This design was run with a modified .lib file in place of the original IHP SG13G2 PDK's. Gate delays, capacitances and power were changed (see the excerpt below), so these are not the results of the original IHP SG13G2. The PDK's .lef, .gds and wire RC files are unchanged.

[config.mk]
export PLATFORM = ihp-sg13g2
export DESIGN_NAME = reg16_8_arbiter_flat
export DESIGN_NICKNAME = d
export VERILOG_FILES = /design/src/rtl/jpu_rf_pkg.sv /design/src/rtl/reg16_8_arbiter_if.sv /design/src/rtl/rr_arb2.sv /design/src/rtl/reg16_8_arbiter.sv /design/src/flat_wrapper.sv
export SDC_FILE = /design/constraint.sdc
export NUM_CORES = 1
export LEC_CHECK = 0
export BUFFER_PORTS_ARGS = -buffer_cell sg13g2_buf_2
export CORE_AREA = 18 18 133 136
export DETAILED_ROUTE_END_ITERATION = 10
export DIE_AREA = 0 0 151 154
export GPL_ROUTABILITY_DRIVEN = 0
export GPL_TIMING_DRIVEN = 0
export LIB_FILES = /design/modified/sg13g2_stdcell_typ_1p20V_25C.lib
export PLACE_DENSITY = 0.74
export SLEW_MARGIN = 5
export SYNTH_ARGS = -nofsm -noshare
export SYNTH_HDL_FRONTEND = slang
export SYNTH_SLANG_ARGS = --single-unit
[constraint.sdc]
create_clock -name clock -period 3.7 [get_ports clock]
set_input_delay 0.185 -clock clock [delete_from_list [all_inputs] [get_ports clock]]
set_output_delay 0.185 -clock clock [all_outputs]
set_load 0.01 [all_outputs]
[src/rtl/jpu_rf_pkg.sv]
// Shared constants and FSM encoding for the reg16_8 access arbiter.
package jpu_rf_pkg;

  localparam int DATA_W = 16;
  localparam int ADDR_W = 3;

  typedef enum logic [1:0] {
    IDLE   = 2'd0,
    ISSUE  = 2'd1,
    RDWAIT = 2'd2
  } arb_state_t;

  localparam logic REQ_IDX0 = 1'b0;
  localparam logic REQ_IDX1 = 1'b1;

endpackage

[src/rtl/reg16_8_arbiter_if.sv]
// Requester, grant and register-file signals shared by the arbiter and its neighbours.
interface reg16_8_arbiter_if #(
  parameter int DATA_W = jpu_rf_pkg::DATA_W,
  parameter int ADDR_W = jpu_rf_pkg::ADDR_W
);

  logic              req0;
  logic              we0;
  logic [ADDR_W-1:0] addr0;
  logic [DATA_W-1:0] wdata0;
  logic              gnt0;
  logic              rvalid0;
  logic [DATA_W-1:0] rdata0;

  logic              req1;
  logic              we1;
  logic [ADDR_W-1:0] addr1;
  logic [DATA_W-1:0] wdata1;
  logic              gnt1;
  logic              rvalid1;
  logic [DATA_W-1:0] rdata1;

  logic              rf_enable_write;
  logic              rf_enable_read;
  logic [ADDR_W-1:0] rf_addr;
  logic [DATA_W-1:0] rf_data_in;
  logic [DATA_W-1:0] rf_data_out;

  // Pipeline-stage side.
  modport master (
    output req0, we0, addr0, wdata0, req1, we1, addr1, wdata1,
    input  gnt0, rvalid0, rdata0, gnt1, rvalid1, rdata1
  );

  // Arbiter side.
  modport slave (
    input  req0, we0, addr0, wdata0, req1, we1, addr1, wdata1, rf_data_out,
    output gnt0, rvalid0, rdata0, gnt1, rvalid1, rdata1,
           rf_enable_write, rf_enable_read, rf_addr, rf_data_in
  );

  // Register-file side.
  modport rf (
    input  rf_enable_write, rf_enable_read, rf_addr, rf_data_in,
    output rf_data_out
  );

endinterface

[src/rtl/rr_arb2.sv]
// Two-way round-robin pick; the pointer toggles on every update strobe.
module rr_arb2 (
  input  logic       clock,
  input  logic       reset,
  input  logic       req0,
  input  logic       req1,
  input  logic       update,
  output logic [1:0] win
);

  logic ptr;

  always_ff @(posedge clock) begin
    if (reset) begin
      ptr <= 1'b0;
    end else if (update) begin
      ptr <= ~ptr;
    end
  end

  always_comb begin
    win = 2'b00;
    if (req0 && req1) begin
      win = ptr ? 2'b10 : 2'b01;
    end else if (req0) begin
      win = 2'b01;
    end else if (req1) begin
      win = 2'b10;
    end
  end

endmodule

[src/rtl/reg16_8_arbiter.sv]
// Round-robin arbiter serialising two requesters onto the single-port reg16_8.
//   state  | meaning
//   IDLE   | sample requests, pick a winner, load rf_* for the coming issue
//   ISSUE  | rf enable and gnt pulse active for exactly one cycle
//   RDWAIT | rf_data_out valid; captured into the winner's rdata
module reg16_8_arbiter #(
  parameter int DATA_W = jpu_rf_pkg::DATA_W,
  parameter int ADDR_W = jpu_rf_pkg::ADDR_W
) (
  input  logic              clock,
  input  logic              reset,
  reg16_8_arbiter_if.slave  bus
);

  import jpu_rf_pkg::*;

  arb_state_t        state;
  logic [1:0]        win;
  logic              lat_idx;
  logic              lat_we;
  logic              sel_we;
  logic [ADDR_W-1:0] sel_addr;
  logic [DATA_W-1:0] sel_wdata;

  rr_arb2 u_rr_arb2 (
    .clock  (clock),
    .reset  (reset),
    .req0   (bus.req0),
    .req1   (bus.req1),
    .update (state == ISSUE),
    .win    (win)
  );

  always_comb begin
    sel_we    = bus.we0;
    sel_addr  = bus.addr0;
    sel_wdata = bus.wdata0;
    if (win[1]) begin
      sel_we    = bus.we1;
      sel_addr  = bus.addr1;
      sel_wdata = bus.wdata1;
    end
  end

  // rf_addr/rf_data_in double as the latched address and write data.
  always_ff @(posedge clock) begin
    if (reset) begin
      state               <= IDLE;
      lat_idx             <= REQ_IDX0;
      lat_we              <= 1'b0;
      bus.gnt0            <= 1'b0;
      bus.gnt1            <= 1'b0;
      bus.rvalid0         <= 1'b0;
      bus.rvalid1         <= 1'b0;
      bus.rdata0          <= '0;
      bus.rdata1          <= '0;
      bus.rf_enable_write <= 1'b0;
      bus.rf_enable_read  <= 1'b0;
      bus.rf_addr         <= '0;
      bus.rf_data_in      <= '0;
    end else begin
      bus.gnt0            <= 1'b0;
      bus.gnt1            <= 1'b0;
      bus.rvalid0         <= 1'b0;
      bus.rvalid1         <= 1'b0;
      bus.rf_enable_write <= 1'b0;
      bus.rf_enable_read  <= 1'b0;
      case (state)
        IDLE: begin
          if (|win) begin
            lat_idx             <= win[1] ? REQ_IDX1 : REQ_IDX0;
            lat_we              <= sel_we;
            bus.rf_addr         <= sel_addr;
            bus.rf_data_in      <= sel_wdata;
            bus.rf_enable_write <= sel_we;
            bus.rf_enable_read  <= ~sel_we;
            bus.gnt0            <= win[0];
            bus.gnt1            <= win[1];
            state               <= ISSUE;
          end
        end
        ISSUE: begin
          state <= lat_we ? IDLE : RDWAIT;
        end
        RDWAIT: begin
          if (lat_idx == REQ_IDX1) begin
            bus.rdata1  <= bus.rf_data_out;
            bus.rvalid1 <= 1'b1;
          end else begin
            bus.rdata0  <= bus.rf_data_out;
            bus.rvalid0 <= 1'b1;
          end
          state <= IDLE;
        end
        default: state <= IDLE;
      endcase
    end
  end

endmodule

[src/flat_wrapper.sv]
// flat-port wrapper written by rule: the top's interface ports become plain ports
module reg16_8_arbiter_flat import jpu_rf_pkg::*;
#(
  parameter int DATA_W = jpu_rf_pkg::DATA_W,
  parameter int ADDR_W = jpu_rf_pkg::ADDR_W
)
  (clock, reset, bus_req0, bus_we0, bus_addr0, bus_wdata0, bus_req1, bus_we1, bus_addr1, bus_wdata1, bus_rf_data_out, bus_gnt0, bus_rvalid0, bus_rdata0, bus_gnt1, bus_rvalid1, bus_rdata1, bus_rf_enable_write, bus_rf_enable_read, bus_rf_addr, bus_rf_data_in);
  reg16_8_arbiter_if #(.DATA_W(DATA_W), .ADDR_W(ADDR_W)) bus_i ();
  input  logic clock;
  input  logic reset;
  input wire logic [$bits(bus_i.req0)-1:0] bus_req0;
  input wire logic [$bits(bus_i.we0)-1:0] bus_we0;
  input wire logic [$bits(bus_i.addr0)-1:0] bus_addr0;
  input wire logic [$bits(bus_i.wdata0)-1:0] bus_wdata0;
  input wire logic [$bits(bus_i.req1)-1:0] bus_req1;
  input wire logic [$bits(bus_i.we1)-1:0] bus_we1;
  input wire logic [$bits(bus_i.addr1)-1:0] bus_addr1;
  input wire logic [$bits(bus_i.wdata1)-1:0] bus_wdata1;
  input wire logic [$bits(bus_i.rf_data_out)-1:0] bus_rf_data_out;
  output wire logic [$bits(bus_i.gnt0)-1:0] bus_gnt0;
  output wire logic [$bits(bus_i.rvalid0)-1:0] bus_rvalid0;
  output wire logic [$bits(bus_i.rdata0)-1:0] bus_rdata0;
  output wire logic [$bits(bus_i.gnt1)-1:0] bus_gnt1;
  output wire logic [$bits(bus_i.rvalid1)-1:0] bus_rvalid1;
  output wire logic [$bits(bus_i.rdata1)-1:0] bus_rdata1;
  output wire logic [$bits(bus_i.rf_enable_write)-1:0] bus_rf_enable_write;
  output wire logic [$bits(bus_i.rf_enable_read)-1:0] bus_rf_enable_read;
  output wire logic [$bits(bus_i.rf_addr)-1:0] bus_rf_addr;
  output wire logic [$bits(bus_i.rf_data_in)-1:0] bus_rf_data_in;
  assign bus_i.req0 = bus_req0;
  assign bus_i.we0 = bus_we0;
  assign bus_i.addr0 = bus_addr0;
  assign bus_i.wdata0 = bus_wdata0;
  assign bus_i.req1 = bus_req1;
  assign bus_i.we1 = bus_we1;
  assign bus_i.addr1 = bus_addr1;
  assign bus_i.wdata1 = bus_wdata1;
  assign bus_i.rf_data_out = bus_rf_data_out;
  assign bus_gnt0 = bus_i.gnt0;
  assign bus_rvalid0 = bus_i.rvalid0;
  assign bus_rdata0 = bus_i.rdata0;
  assign bus_gnt1 = bus_i.gnt1;
  assign bus_rvalid1 = bus_i.rvalid1;
  assign bus_rdata1 = bus_i.rdata1;
  assign bus_rf_enable_write = bus_i.rf_enable_write;
  assign bus_rf_enable_read = bus_i.rf_enable_read;
  assign bus_rf_addr = bus_i.rf_addr;
  assign bus_rf_data_in = bus_i.rf_data_in;
  reg16_8_arbiter #(.DATA_W(DATA_W), .ADDR_W(ADDR_W)) u_core (.clock(clock), .reset(reset), .bus(bus_i));
endmodule
[ihp-sg13g2_excerpts/config.mk]
# Excerpt of ihp-sg13g2/config.mk
# A value set with ?= is a default, which the design's own settings replace.
export DONT_USE_CELLS += \
sg13g2_lgcp_1 \
sg13g2_sighold \
sg13g2_slgcp_1 \
sg13g2_dfrbp_2
export IO_PLACER_V ?= Metal2
export IO_PLACER_H ?= Metal3
export CORE_MARGIN ?= 17.5
export PLACE_DENSITY ?= 0.65
export MIN_ROUTING_LAYER    ?= Metal2
export MAX_ROUTING_LAYER    ?= Metal5
[ihp-sg13g2_excerpts/tech.lef]
# Excerpt of ihp-sg13g2/lef/sg13g2_tech.lef
LAYER Metal2
  TYPE ROUTING ;
  DIRECTION VERTICAL ;
  PITCH 0.48 ;
  WIDTH 0.20 ;
END Metal2
LAYER Metal3
  TYPE ROUTING ;
  DIRECTION HORIZONTAL ;
  PITCH 0.42 ;
  WIDTH 0.20 ;
END Metal3
LAYER Metal4
  TYPE ROUTING ;
  DIRECTION VERTICAL ;
  PITCH 0.48 ;
  WIDTH 0.20 ;
END Metal4
LAYER Metal5
  TYPE ROUTING ;
  DIRECTION HORIZONTAL ;
  PITCH 0.42 ;
  WIDTH 0.20 ;
END Metal5
# Excerpt of ihp-sg13g2/lef/sg13g2_stdcell.lef
SITE CoreSite
  CLASS CORE ;
  SIZE 0.48 BY 3.78 ;
END CoreSite
[ihp-sg13g2_excerpts/setRC.tcl]
# Excerpt of ihp-sg13g2/setRC.tcl
# Resistance in kohm and capacitance in pF, per um of wire. Final timing uses extracted values instead.
set_layer_rc -layer Metal2 -resistance 2.53519E-03 -capacitance 1.69121E-04
set_layer_rc -layer Metal3 -resistance 1.54329E-03 -capacitance 1.82832E-04
set_layer_rc -layer Metal4 -resistance 6.31424E-04 -capacitance 1.66454E-04
set_layer_rc -layer Metal5 -resistance 6.84051E-04 -capacitance 8.57431E-05
set_wire_rc -signal -resistance 2.07259E-03 -capacitance 1.73072E-04
set_wire_rc -clock -resistance 2.48603E-03 -capacitance 1.44812E-04
[ihp-sg13g2_excerpts/modified/cells.lib]
/* Modified .lib (not the original IHP SG13G2 values) */
/* Excerpt of the modified library that the flow read. Cells: for some kinds of gate, the type with
   the most total area after synthesis. Some cells of the worst setup path after layout are
   included. Delay tables are given for some arcs of that path, cut to the rows and columns near its
   slews and loads. Further tables are examples, with their first few index points only. Everything
   else is left out. */
/* /design/modified/sg13g2_stdcell_typ_1p20V_25C.lib (modified) */
library (sg13g2_stdcell_typ_1p20V_25C) {
  delay_model : table_lookup;
  capacitive_load_unit (1,pf);
  leakage_power_unit : "1pW";
  time_unit : "1ns";
  voltage_unit : "1V";
  input_threshold_pct_fall : 50;
  input_threshold_pct_rise : 50;
  nom_voltage : 1.2;
  output_threshold_pct_fall : 50;
  output_threshold_pct_rise : 50;
  slew_lower_threshold_pct_fall : 20;
  slew_lower_threshold_pct_rise : 20;
  slew_upper_threshold_pct_fall : 80;
  slew_upper_threshold_pct_rise : 80;
  power_lut_template (POWER_7x7ds1) {
    variable_1 : input_transition_time;
    variable_2 : total_output_net_capacitance;
  }
  lu_table_template (TIMING_DELAY_7x7ds1) {
    variable_1 : input_net_transition;
    variable_2 : total_output_net_capacitance;
  }
  power_lut_template (passive_POWER_7x1ds1) {
    variable_1 : input_transition_time;
  }
  cell (sg13g2_a21oi_1) {
    area : 9.072;
    pin (Y) {
      direction : "output";
      function : "!((A1*A2)+B1)";
      timing () {
        related_pin : "A1";
        timing_sense : negative_unate;
        timing_type : combinational;
        cell_rise (TIMING_DELAY_7x7ds1) {
          index_1 ("0.0966, 0.174");
          index_2 ("0.001, 0.0234, 0.039");
          values ( \
            "0.112604, 0.327301, 0.467509", \
            "0.134442, 0.369601, 0.511593" \
          );
        }
      }
    }
    pin (A1) {
      direction : "input";
      capacitance : 0.00283308;
      rise_capacitance : 0.00280676;
      fall_capacitance : 0.0028594;
    }
    pin (A2) {
      direction : "input";
      capacitance : 0.00286652;
      rise_capacitance : 0.00291007;
      fall_capacitance : 0.00282297;
    }
    pin (B1) {
      direction : "input";
      capacitance : 0.00270559;
      rise_capacitance : 0.00277187;
      fall_capacitance : 0.00263932;
    }
  }
  cell (sg13g2_a221oi_1) {
    area : 14.5152;
    cell_leakage_power : 176.799;
    pin (Y) {
      direction : "output";
      function : "!((A1*A2)+(B1*B2)+C1)";
      internal_power () {
        related_pin : "C1";
        rise_power (POWER_7x7ds1) {
          index_1 ("0.0186, 0.0966, 0.174");
          index_2 ("0.001, 0.0234, 0.039");
          values ( \
            "0.00288349, 0.00312526, 0.00312606", \
            "0.00277263, 0.00294035, 0.00296711", \
            "0.00287677, 0.00294418, 0.00292107" \
          );
        }
      }
    }
    pin (A1) {
      direction : "input";
      capacitance : 0.00278856;
      rise_capacitance : 0.00276477;
      fall_capacitance : 0.00281234;
    }
    pin (A2) {
      direction : "input";
      capacitance : 0.00282232;
      rise_capacitance : 0.00286771;
      fall_capacitance : 0.00277694;
    }
    pin (B1) {
      direction : "input";
      capacitance : 0.00274906;
      rise_capacitance : 0.00274124;
      fall_capacitance : 0.00275688;
    }
    pin (B2) {
      direction : "input";
      capacitance : 0.00283935;
      rise_capacitance : 0.00290013;
      fall_capacitance : 0.00277858;
    }
    pin (C1) {
      direction : "input";
      capacitance : 0.00268455;
      rise_capacitance : 0.00275737;
      fall_capacitance : 0.00261172;
    }
  }
  cell (sg13g2_and2_1) {
    area : 9.072;
    cell_leakage_power : 185.774;
    pin (X) {
      direction : "output";
      function : "(A*B)";
      timing () {
        related_pin : "A";
        timing_sense : positive_unate;
        timing_type : combinational;
        cell_rise (TIMING_DELAY_7x7ds1) {
          index_1 ("0.0186, 0.0966, 0.174");
          index_2 ("0.001, 0.0234");
          values ( \
            "0.0643086, 0.13103", \
            "0.0955326, 0.163198", \
            "0.116023, 0.184489" \
          );
        }
      }
    }
    pin (A) {
      direction : "input";
      capacitance : 0.0020849;
      rise_capacitance : 0.00208638;
      fall_capacitance : 0.00208341;
    }
    pin (B) {
      direction : "input";
      capacitance : 0.00207962;
      rise_capacitance : 0.00212339;
      fall_capacitance : 0.00203585;
    }
  }
  cell (sg13g2_buf_1) {
    area : 7.2576;
    pin (X) {
      direction : "output";
      function : "A";
      timing () {
        related_pin : "A";
        timing_sense : positive_unate;
        timing_type : combinational;
        cell_rise (TIMING_DELAY_7x7ds1) {
          index_1 ("0.0186, 0.0966");
          index_2 ("0.039, 0.0648");
          values ( \
            "0.165247, 0.240052", \
            "0.20059, 0.275278" \
          );
        }
      }
    }
    pin (A) {
      direction : "input";
      capacitance : 0.00196915;
      rise_capacitance : 0.00199468;
      fall_capacitance : 0.00194362;
    }
  }
  cell (sg13g2_buf_8) {
    area : 23.5872;
    cell_leakage_power : 824.301;
    pin (X) {
      direction : "output";
      function : "A";
      timing () {
        related_pin : "A";
        timing_sense : positive_unate;
        timing_type : combinational;
        cell_rise (TIMING_DELAY_7x7ds1) {
          index_1 ("0.174, 0.3294, 0.6408");
          index_2 ("0.001, 0.1872, 0.312");
          values ( \
            "0.123007, 0.202026, 0.247395", \
            "0.159998, 0.243658, 0.28866", \
            "0.210999, 0.304598, 0.348869" \
          );
        }
      }
    }
    pin (A) {
      direction : "input";
      capacitance : 0.00745223;
      rise_capacitance : 0.0075767;
      fall_capacitance : 0.00732777;
    }
  }
  cell (sg13g2_dfrbpq_1) {
    area : 48.9888;
    cell_leakage_power : 1021.03;
    pin (Q) {
      direction : "output";
      function : "IQ";
      timing () {
        related_pin : "CLK";
        timing_sense : non_unate;
        timing_type : rising_edge;
        cell_rise (TIMING_DELAY_7x7ds1) {
          index_1 ("0.0186, 0.0966, 0.174");
          index_2 ("0.0234, 0.039");
          values ( \
            "0.307963, 0.368172", \
            "0.360986, 0.421356", \
            "0.396498, 0.456853" \
          );
        }
      }
    }
    pin (CLK) {
      direction : "input";
      capacitance : 0.00268659;
      rise_capacitance : 0.00288027;
      fall_capacitance : 0.00246063;
      internal_power () {
        rise_power (passive_POWER_7x1ds1) {
          index_1 ("0.0186, 0.0966, 0.174");
          values ( \
            "0.00607574, 0.00586328, 0.00587779" \
          );
        }
      }
    }
    pin (D) {
      direction : "input";
      capacitance : 0.00137703;
      rise_capacitance : 0.00136724;
      fall_capacitance : 0.00138683;
    }
    pin (RESET_B) {
      direction : "input";
      capacitance : 0.00493406;
      rise_capacitance : 0.00494369;
      fall_capacitance : 0.00492603;
    }
    ff (IQ,IQN) {
      clear : "RESET_B'";
      clocked_on : "CLK";
      next_state : "D";
    }
  }
  cell (sg13g2_inv_1) {
    area : 5.4432;
    cell_leakage_power : 70.5636;
    pin (Y) {
      direction : "output";
      function : "!(A)";
      timing () {
        related_pin : "A";
        timing_sense : negative_unate;
        timing_type : combinational;
        cell_rise (TIMING_DELAY_7x7ds1) {
          index_1 ("0.0186, 0.0966, 0.174");
          index_2 ("0.001, 0.0234");
          values ( \
            "0.0368108, 0.151965", \
            "0.0713018, 0.228008", \
            "0.0885321, 0.288244" \
          );
        }
      }
    }
    pin (A) {
      direction : "input";
      capacitance : 0.00286745;
      rise_capacitance : 0.0029192;
      fall_capacitance : 0.00281571;
    }
  }
  cell (sg13g2_nand3_1) {
    area : 9.072;
    pin (Y) {
      direction : "output";
      function : "!(A*B*C)";
      timing () {
        related_pin : "C";
        timing_sense : negative_unate;
        timing_type : combinational;
        cell_fall (TIMING_DELAY_7x7ds1) {
          index_1 ("0.0966, 0.174, 0.3294");
          index_2 ("0.001, 0.0234, 0.039");
          values ( \
            "0.140918, 0.380397, 0.539225", \
            "0.169811, 0.425311, 0.586231", \
            "0.209523, 0.502229, 0.67242" \
          );
        }
      }
    }
    pin (A) {
      direction : "input";
      capacitance : 0.00293737;
      rise_capacitance : 0.00297405;
      fall_capacitance : 0.00290068;
    }
    pin (B) {
      direction : "input";
      capacitance : 0.00306968;
      rise_capacitance : 0.00317721;
      fall_capacitance : 0.00296215;
    }
    pin (C) {
      direction : "input";
      capacitance : 0.00303875;
      rise_capacitance : 0.00316226;
      fall_capacitance : 0.00291525;
    }
  }
  cell (sg13g2_nand3b_1) {
    area : 12.7008;
    cell_leakage_power : 309.405;
    pin (Y) {
      direction : "output";
      function : "!(!A_N*B*C)";
    }
    pin (A_N) {
      direction : "input";
      capacitance : 0.00226701;
      rise_capacitance : 0.00229757;
      fall_capacitance : 0.00223644;
    }
    pin (B) {
      direction : "input";
      capacitance : 0.00303255;
      rise_capacitance : 0.00314037;
      fall_capacitance : 0.00292473;
    }
    pin (C) {
      direction : "input";
      capacitance : 0.00304964;
      rise_capacitance : 0.00317337;
      fall_capacitance : 0.0029259;
    }
  }
  cell (sg13g2_nor2_1) {
    area : 7.2576;
    cell_leakage_power : 169.993;
    pin (Y) {
      direction : "output";
      function : "!(A+B)";
    }
    pin (A) {
      direction : "input";
      capacitance : 0.00340556;
      rise_capacitance : 0.00337364;
      fall_capacitance : 0.00343748;
    }
    pin (B) {
      direction : "input";
      capacitance : 0.00326935;
      rise_capacitance : 0.0033519;
      fall_capacitance : 0.00318678;
    }
  }
  cell (sg13g2_nor2b_2) {
    area : 12.7008;
    pin (Y) {
      direction : "output";
      function : "!(A+!B_N)";
      timing () {
        related_pin : "B_N";
        timing_sense : positive_unate;
        timing_type : combinational;
        cell_rise (TIMING_DELAY_7x7ds1) {
          index_1 ("0.0186, 0.0966, 0.174, 0.3294");
          index_2 ("0.001, 0.0468");
          values ( \
            "0.128834, 0.35093", \
            "0.191198, 0.413488", \
            "0.232601, 0.456192", \
            "0.293389, 0.519603" \
          );
        }
      }
    }
    pin (A) {
      direction : "input";
      capacitance : 0.00635225;
      rise_capacitance : 0.00652734;
      fall_capacitance : 0.00617717;
    }
    pin (B_N) {
      direction : "input";
      capacitance : 0.00300213;
      rise_capacitance : 0.00305202;
      fall_capacitance : 0.00295223;
    }
  }
  cell (sg13g2_o21ai_1) {
    area : 9.072;
    cell_leakage_power : 172.23;
    pin (Y) {
      direction : "output";
      function : "!((A1+A2)*B1)";
      timing () {
        related_pin : "A1";
        timing_sense : negative_unate;
        timing_type : combinational;
        cell_rise (TIMING_DELAY_7x7ds1) {
          index_1 ("0.0186, 0.0966, 0.174");
          index_2 ("0.001, 0.0234, 0.039");
          values ( \
            "0.0922413, 0.308605, 0.456758", \
            "0.131581, 0.353324, 0.501867", \
            "0.15716, 0.391596, 0.540683" \
          );
        }
      }
      internal_power () {
        related_pin : "B1";
        rise_power (POWER_7x7ds1) {
          index_1 ("0.0186, 0.0966, 0.174");
          index_2 ("0.001, 0.0234");
          values ( \
            "0.00105295, 0.00137225", \
            "0.00095759, 0.0012255", \
            "0.00104978, 0.00113556" \
          );
        }
      }
    }
    pin (A1) {
      direction : "input";
      capacitance : 0.00293325;
      rise_capacitance : 0.00301384;
      fall_capacitance : 0.00285266;
    }
    pin (A2) {
      direction : "input";
      capacitance : 0.00290632;
      rise_capacitance : 0.00306896;
      fall_capacitance : 0.00274368;
    }
    pin (B1) {
      direction : "input";
      capacitance : 0.00279238;
      rise_capacitance : 0.00287067;
      fall_capacitance : 0.00271409;
    }
  }
  cell (sg13g2_or3_1) {
    area : 12.7008;
    cell_leakage_power : 196.296;
    pin (X) {
      direction : "output";
      function : "(A+B+C)";
      timing () {
        related_pin : "A";
        timing_sense : positive_unate;
        timing_type : combinational;
        cell_rise (TIMING_DELAY_7x7ds1) {
          index_1 ("0.0186, 0.0966, 0.174");
          index_2 ("0.001, 0.0234");
          values ( \
            "0.0684298, 0.140129", \
            "0.111769, 0.183886", \
            "0.141233, 0.214508" \
          );
        }
      }
    }
    pin (A) {
      direction : "input";
      capacitance : 0.00298336;
      rise_capacitance : 0.00299553;
      fall_capacitance : 0.00297121;
    }
    pin (B) {
      direction : "input";
      capacitance : 0.00290677;
      rise_capacitance : 0.00294904;
      fall_capacitance : 0.00286451;
    }
    pin (C) {
      direction : "input";
      capacitance : 0.00276354;
      rise_capacitance : 0.0028743;
      fall_capacitance : 0.0026528;
    }
  }
  cell (sg13g2_tiehi) {
    area : 7.2576;
    cell_leakage_power : 126.003;
    pin (L_HI) {
      direction : "output";
      function : "1";
    }
  }
  cell (sg13g2_xnor2_1) {
    area : 14.5152;
    cell_leakage_power : 309.68;
    pin (Y) {
      direction : "output";
      function : "!(A^B)";
      timing () {
        related_pin : "A";
        timing_sense : non_unate;
        timing_type : combinational;
        cell_rise (TIMING_DELAY_7x7ds1) {
          index_1 ("0.0186, 0.0966");
          index_2 ("0.001, 0.0234");
          values ( \
            "0.0777864, 0.266573", \
            "0.117171, 0.312574" \
          );
        }
      }
    }
    pin (A) {
      direction : "input";
      capacitance : 0.00601532;
      rise_capacitance : 0.00605083;
      fall_capacitance : 0.0059798;
    }
    pin (B) {
      direction : "input";
      capacitance : 0.00544449;
      rise_capacitance : 0.00546728;
      fall_capacitance : 0.0054217;
    }
  }
}
(results with the modified .lib)
Yosys cells after proc, flatten, opt, wreduce, memory -nomap -nowiden
Cells that the tools add are included.
W data, S select, Z words.
{"block": "op_classes", "reduce_logical": 8, "bitwise_logic": 6, "muxes": 13, "eq_ne": 3}
{"operator": "$mux W16", "n": 1}
{"operator": "$mux W2", "n": 6}
{"operator": "$not A1 Y1", "n": 6}
{"operator": "$reduce_and A2 Y1", "n": 3}
{"operator": "$mux W1", "n": 4}
{"operator": "$pmux W2 S2", "n": 1}
{"operator": "$reduce_or A2 Y1", "n": 2}
{"operator": "$mux W3", "n": 1}
{"operator": "$reduce_or A3 Y1", "n": 1}
{"operator": "$eq A2 B1 Y1 const B", "n": 1}
{"operator": "$eq A2 B2 Y1 const B", "n": 1}
{"operator": "$logic_not A2 Y1", "n": 1}
{"operator": "$ne A2 B1 Y1 const B", "n": 1}
{"operator": "$logic_and A1 B1 Y1", "n": 1}
{"block": "totals", "register_bits": 62, "inputBits": 60}

Depth between registers and ports, before layout
{"block": "depth", "ltp_word": 6, "ltp_mapped": 6, "depth_no_buf": 3}

Modules after synthesis
From an unflattened synthesis, not the netlist that was laid out.
{"block": "hier_totals", "cells_unflattened": 297, "area_unflattened_um2": 5512.1}
{"mod": "reg16_8_arbiter", "cells_per_inst": 289, "area_per_inst_um2": 5401.5, "instances": 1}
{"mod": "rr_arb2", "cells_per_inst": 8, "area_per_inst_um2": 110.7, "instances": 1}

Worst setup path before layout
No wires, ideal clock.
{"block": "synth_path", "path_kind": "reg2reg", "from": "register u_core.state[1]", "to": "register, netlist name u_core.bus.rdata0[12]", "slack_ps": 2486, "setup_time_ps": 188, "path_stages_with_launch": 5, "period_less_slack_ps": 1214, "path_buffers": 1, "arrival_ps": 1025, "t_required_ps": 3512, "cell_sequence": "dfrbpq_1 -> nor2b_2 -> buf_8 -> nand3b_1 -> a21oi_1"}
{"block": "synth_between", "elab_chain_cells": 2}
{"item": "start, declared", "line": "reg16_8_arbiter.sv:17", "text": "arb_state_t state;"}
{"item": "start signal, assigned", "line": "reg16_8_arbiter.sv:83", "text": "state <= lat_we ? IDLE : RDWAIT;"}
{"item": "$eq A2 B2 Y1", "line": "reg16_8_arbiter.sv:68", "text": "case (state)"}
{"item": "$reduce_and A2 Y1 (no source line)"}
No other way between the ends.
A chain may end at the register's enable or synchronous reset.

Final worst setup path
{"block": "layout_path", "from": "register u_core.state[1]", "to": "register, netlist name u_core.bus.rdata1[13]"}
{"block": "layout_between", "elab_chain_cells": 2}
{"item": "$eq A2 B2 Y1", "line": "reg16_8_arbiter.sv:68"}
{"item": "$reduce_and A2 Y1 (no source line)"}
No other way between the ends.

The excerpt's cells in the synthesized netlist
{"cell": "dfrbpq_1", "n": 62, "area_um2": 3037.3}
{"cell": "a221oi_1", "n": 41, "area_um2": 595.1}
{"cell": "o21ai_1", "n": 37, "area_um2": 335.7}
{"cell": "a21oi_1", "n": 34, "area_um2": 308.4}
{"cell": "buf_8", "n": 12, "area_um2": 283.0}
{"cell": "nand3b_1", "n": 17, "area_um2": 215.9}
{"cell": "and2_1", "n": 21, "area_um2": 190.5}
{"cell": "nand3_1", "n": 17, "area_um2": 154.2}
{"cell": "inv_1", "n": 22, "area_um2": 119.8}
{"cell": "buf_1", "n": 10, "area_um2": 72.6}
{"cell": "nor2_1", "n": 6, "area_um2": 43.5}
{"cell": "nor2b_2", "n": 2, "area_um2": 25.4}
{"cell": "xnor2_1", "n": 1, "area_um2": 14.5}
{"cell": "or3_1", "n": 1, "area_um2": 12.7}
{"cell": "tiehi", "n": 1, "area_um2": 7.3}
{"cell": "other types (10)", "n": 41, "area_um2": 399.2}
{"cell": "total", "n": 325, "area_um2": 5815.2}

Cell delays on the worst setup path of the routed design
With extracted wires. A load is pins plus wire; the timer also models wire resistance, so a delay can differ from the table's value at that load.
{"block": "layout_launch", "path_kind": "reg2reg", "launch_clock_arrival_ns": 0.3269}
{"cell": "dfrbpq_1", "pins": "CLK -> Q", "edge_in_out": "rise -> rise", "input_wire_delay_ns": 0.0000, "in_slew_ns": 0.0332, "load_pF": 0.0278, "cell_delay_ns": 0.3348}
{"cell": "nor2b_2", "pins": "B_N -> Y", "edge_in_out": "rise -> rise", "input_wire_delay_ns": 0.0001, "in_slew_ns": 0.1647, "load_pF": 0.0396, "cell_delay_ns": 0.4152}
{"cell": "buf_8", "pins": "A -> X", "edge_in_out": "rise -> rise", "input_wire_delay_ns": 0.0005, "in_slew_ns": 0.3103, "load_pF": 0.0160, "cell_delay_ns": 0.1621}
{"cell": "buf_1", "pins": "A -> X", "edge_in_out": "rise -> rise", "input_wire_delay_ns": 0.0002, "in_slew_ns": 0.0368, "load_pF": 0.0403, "cell_delay_ns": 0.1766}
{"cell": "nand3_1", "pins": "C -> Y", "edge_in_out": "rise -> fall", "input_wire_delay_ns": 0.0011, "in_slew_ns": 0.1759, "load_pF": 0.0076, "cell_delay_ns": 0.2461}
{"cell": "a21oi_1", "pins": "A1 -> Y", "edge_in_out": "fall -> rise", "input_wire_delay_ns": 0.0001, "in_slew_ns": 0.1702, "load_pF": 0.0029, "cell_delay_ns": 0.1535}
{"block": "layout_path_end", "arrival_ns": 1.8174, "t_required_ns": 3.8329, "slack_ns": 2.0155}

(results with the modified .lib)
==> impl_metrics.toml <==
[run_status]
status = "finished, violations left"
violations = "fanout limit"

[logic_synthesis]
ys_seq_area_share_pct = 52.2
synthCells = 325
netlist_area_um2 = 5820
ys.warnings.count = 1
synth_seq_cells = 62
yosys.cell_types.count = 25
avgSynthCellArea_um2 = 17.9

[power]
power_density_nw_per_um2 = 149
p_total_mw = 1.18
leakage_nw = 724
ir_drop_v = 0.00150

[routing]
antenna_left = 0
num_vias = 2999
vias_per_cell = 5.44
drc = 0
dr.pass1.iters = 4
metal4_length_um = 342
wirelength_mm = 14.0
wl_metal2_mm = 7.13
drtIter0Drc = 189
wl_per_cell_um = 25.5
route.metal3.wl_mm = 6.56

[die]
tap-cell-count = 0
die_x_um = 151
core_area_um2 = 13000
fp.dieArea_um2 = 23300
num_rows = 30
initial_core_util_pct = 44.7
die_h_um = 154
io_pins = 117

[setup_path]
worst_setup_path_end_kind = "register"
max_stage_delay_ns = 0.42
crit_buf_inv = 2
critPathTopFamily = "simple AND/OR/NAND/NOR gates"
cp_slowest_cell = "nor2b_2"
path_cells = "nor2b_2 > buf_8 > buf_1 > nand3_1 > a21oi_1"
path_max_fanout = 8
worstPathArrival_ns = 1.82
worstSetupPathType = "register to register"
crit_path_start_kind = "register"
crit_required_ns = 3.83

[final_layout]
ff_latch_area_um2 = 3040
nFillCells = 705
layout-drive-gt1-share_pct = 30.1
final_util_pct = 60.9
diodes = 0
nets = 611
area_delta_synth_final_pct = 36.3
multi_input_area_um2 = 2120

[global_route]
overflow = 0
grt_usage_pct = 8.24
antenna_found_initial = 0
grt_max_degree = 17
grt_pass1_vias = 3230
grt_pass1_wl_mm = 21.4

[clock_tree]
post_cts_resized = 0
clk_pin_slew_ns = 0.03
postCtsHoldBufs = 0
cts_buffer_depth = 2
clock_latency_ns = 0.33
cts_made_buffers = 17
clkSinkCount = 62
clock-root-buffer = "buf_4"
htreeDepth = 4
postCtsSetupRepairBufs = 0
tritoncts = "built"

[sta]
drv_fanout = 1
finalHoldViolCount = 0
maxSlewHeadroom_pct = 87.6
final-setup-viol-count = 0
rsz0062_at_grt = "false"
setup-tns-final_ns = 0
worst_pin_slew_ns = 0.310
min_period_ns = 1.68
skew_ns = 0.00727
period_share_pct = 45.5
max_freq_ghz = 0.594
drv_slew = 0

[placement]
io_buffers = 114
dpl.hpwl_mm = 11.6

[worst_hold_path]
min_path_type = "primary input to register"

[flow_run]
maxCapViolCount = 0
-- metal layers --
metal   GRT usage [%]  part of all wire, %  up-vias
Metal1              -                    -     1616
Metal2           19.6                   51     1315
Metal3           13.8                   47       68
Metal4         0.0961                  2.4        0
Metal5              0                    0        -
-- cell usage in the layout (no fill, tap or decap) --
master    count
and2_1       21
nand3_1      17
nor2b_1       1
dfrbpq_1     62
nand3b_1     17
buf_8        28
o21ai_1      37
xnor2_1       1
nor2_2        1
a21oi_1      34
nand2b_2      3
nor3_1        2
nor2_1        6
buf_1        42
inv_1        24
or2_2         1
buf_2       121
buf_4         8
tiehi        62
nand2_2       1
a221oi_1     41
nand2_1      17
inv_2         1
or3_1         1
nor2b_2       2
-- registers in the layout, summed over array words and instances, names as in the netlist, 2 cells and up --
register               flops
u_core.state               2
u_core.bus.rf_addr         3
u_core.bus.rdata0         16
u_core.bus.rf_data_in     16
u_core.bus.rdata1         16
-- cell usage after synthesis, drive strengths merged --
library cell  number  area (um2)
a221oi            41         595
or3                1        12.7
nor3               2        18.1
nand2b             3        43.5
nor2b              3        34.5
o21ai             37         336
xnor2              1        14.5
or2                1        10.9
dfrbpq            62        3040
a21oi             34         308
nand2             18         134
nand3             17         154
tiehi              1        7.26
nor2               7        54.4
inv               23         127
buf               36         521
and2              21         191
nand3b            17         216
-- area by class of cell --
cell class / instances / area share [%]
inverter: 23 / 1.60
clock buffer: 17 / 4.94
tie: 62 / 5.68
sequential: 62 / 38.3
clock inverter: 2 / 0.137
multi-input combinational: 203 / 26.8
buffer: 36 / 6.57
timing repair buffer: 146 / 16.0
-- worst paths after layout --
kind	from	to	slack [ns]	cells past startpoint
worst max-delay path	u_core.state[1]$_SDFFE_PP0P_	u_core.bus.rdata1[13]$_SDFFE_PP0P_	2.02	5
worst min-delay path	bus_we0	u_core.bus.rf_enable_read$_SDFF_PP0_	0.07	2
worst max register to register	u_core.state[1]$_SDFFE_PP0P_	u_core.bus.rdata1[13]$_SDFFE_PP0P_	2.02	5
worst min register to register	u_core.lat_we$_SDFFE_PP0P_	u_core.state[1]$_SDFFE_PP0P_	0.44	2
-- worst register-to-register path, stage by stage (launching register included) --
cell	delay (ns)
dfrbpq_1	0.33
nor2b_2	0.42
buf_8	0.16
buf_1	0.18
nand3_1	0.25
a21oi_1	0.15
-- logic make-up after synthesis --
logic type | count (synthesis) | share of synthesized area (%)
XOR/XNOR | 1 | 0.250
AND/OR/NAND/NOR | 90 | 14.9
other | 1 | 0.125
buffers and inverters | 59 | 11.1
flip-flops | 62 | 52.2
AO/OA/AOI/OAI | 112 | 21.3
-- through the flow --
| stage | worst slack, ns | hold WS, ns | instance area, um2 | std cells |
|---|---|---|---|---|
| 2_1_floorplan | 2.49 | 0.314 | 6260 | 386 |
| 3_3_place_gp | 2.30 | 0.410 | 7290 | 500 |
| 3_5_place_dp | 2.03 | 0.402 | 7520 | 532 |
| 4_1_cts | 2.00 | 0.0538 | 7930 | 551 |
| 5_1_grt | 1.84 | 0.0466 | 7930 | 551 |
| 6_report | 2.02 | 0.0692 | 7930 | 551 |
-- where the power goes --
group	total, mW	switching [mW]	internal, mW
clock network	0.454	0.180	0.274
logic	0.185	0.106	0.0790
registers	0.538	0.0127	0.525
total	1.18	0.299	0.878
Note: power is estimated with default switching activity, not from simulation.
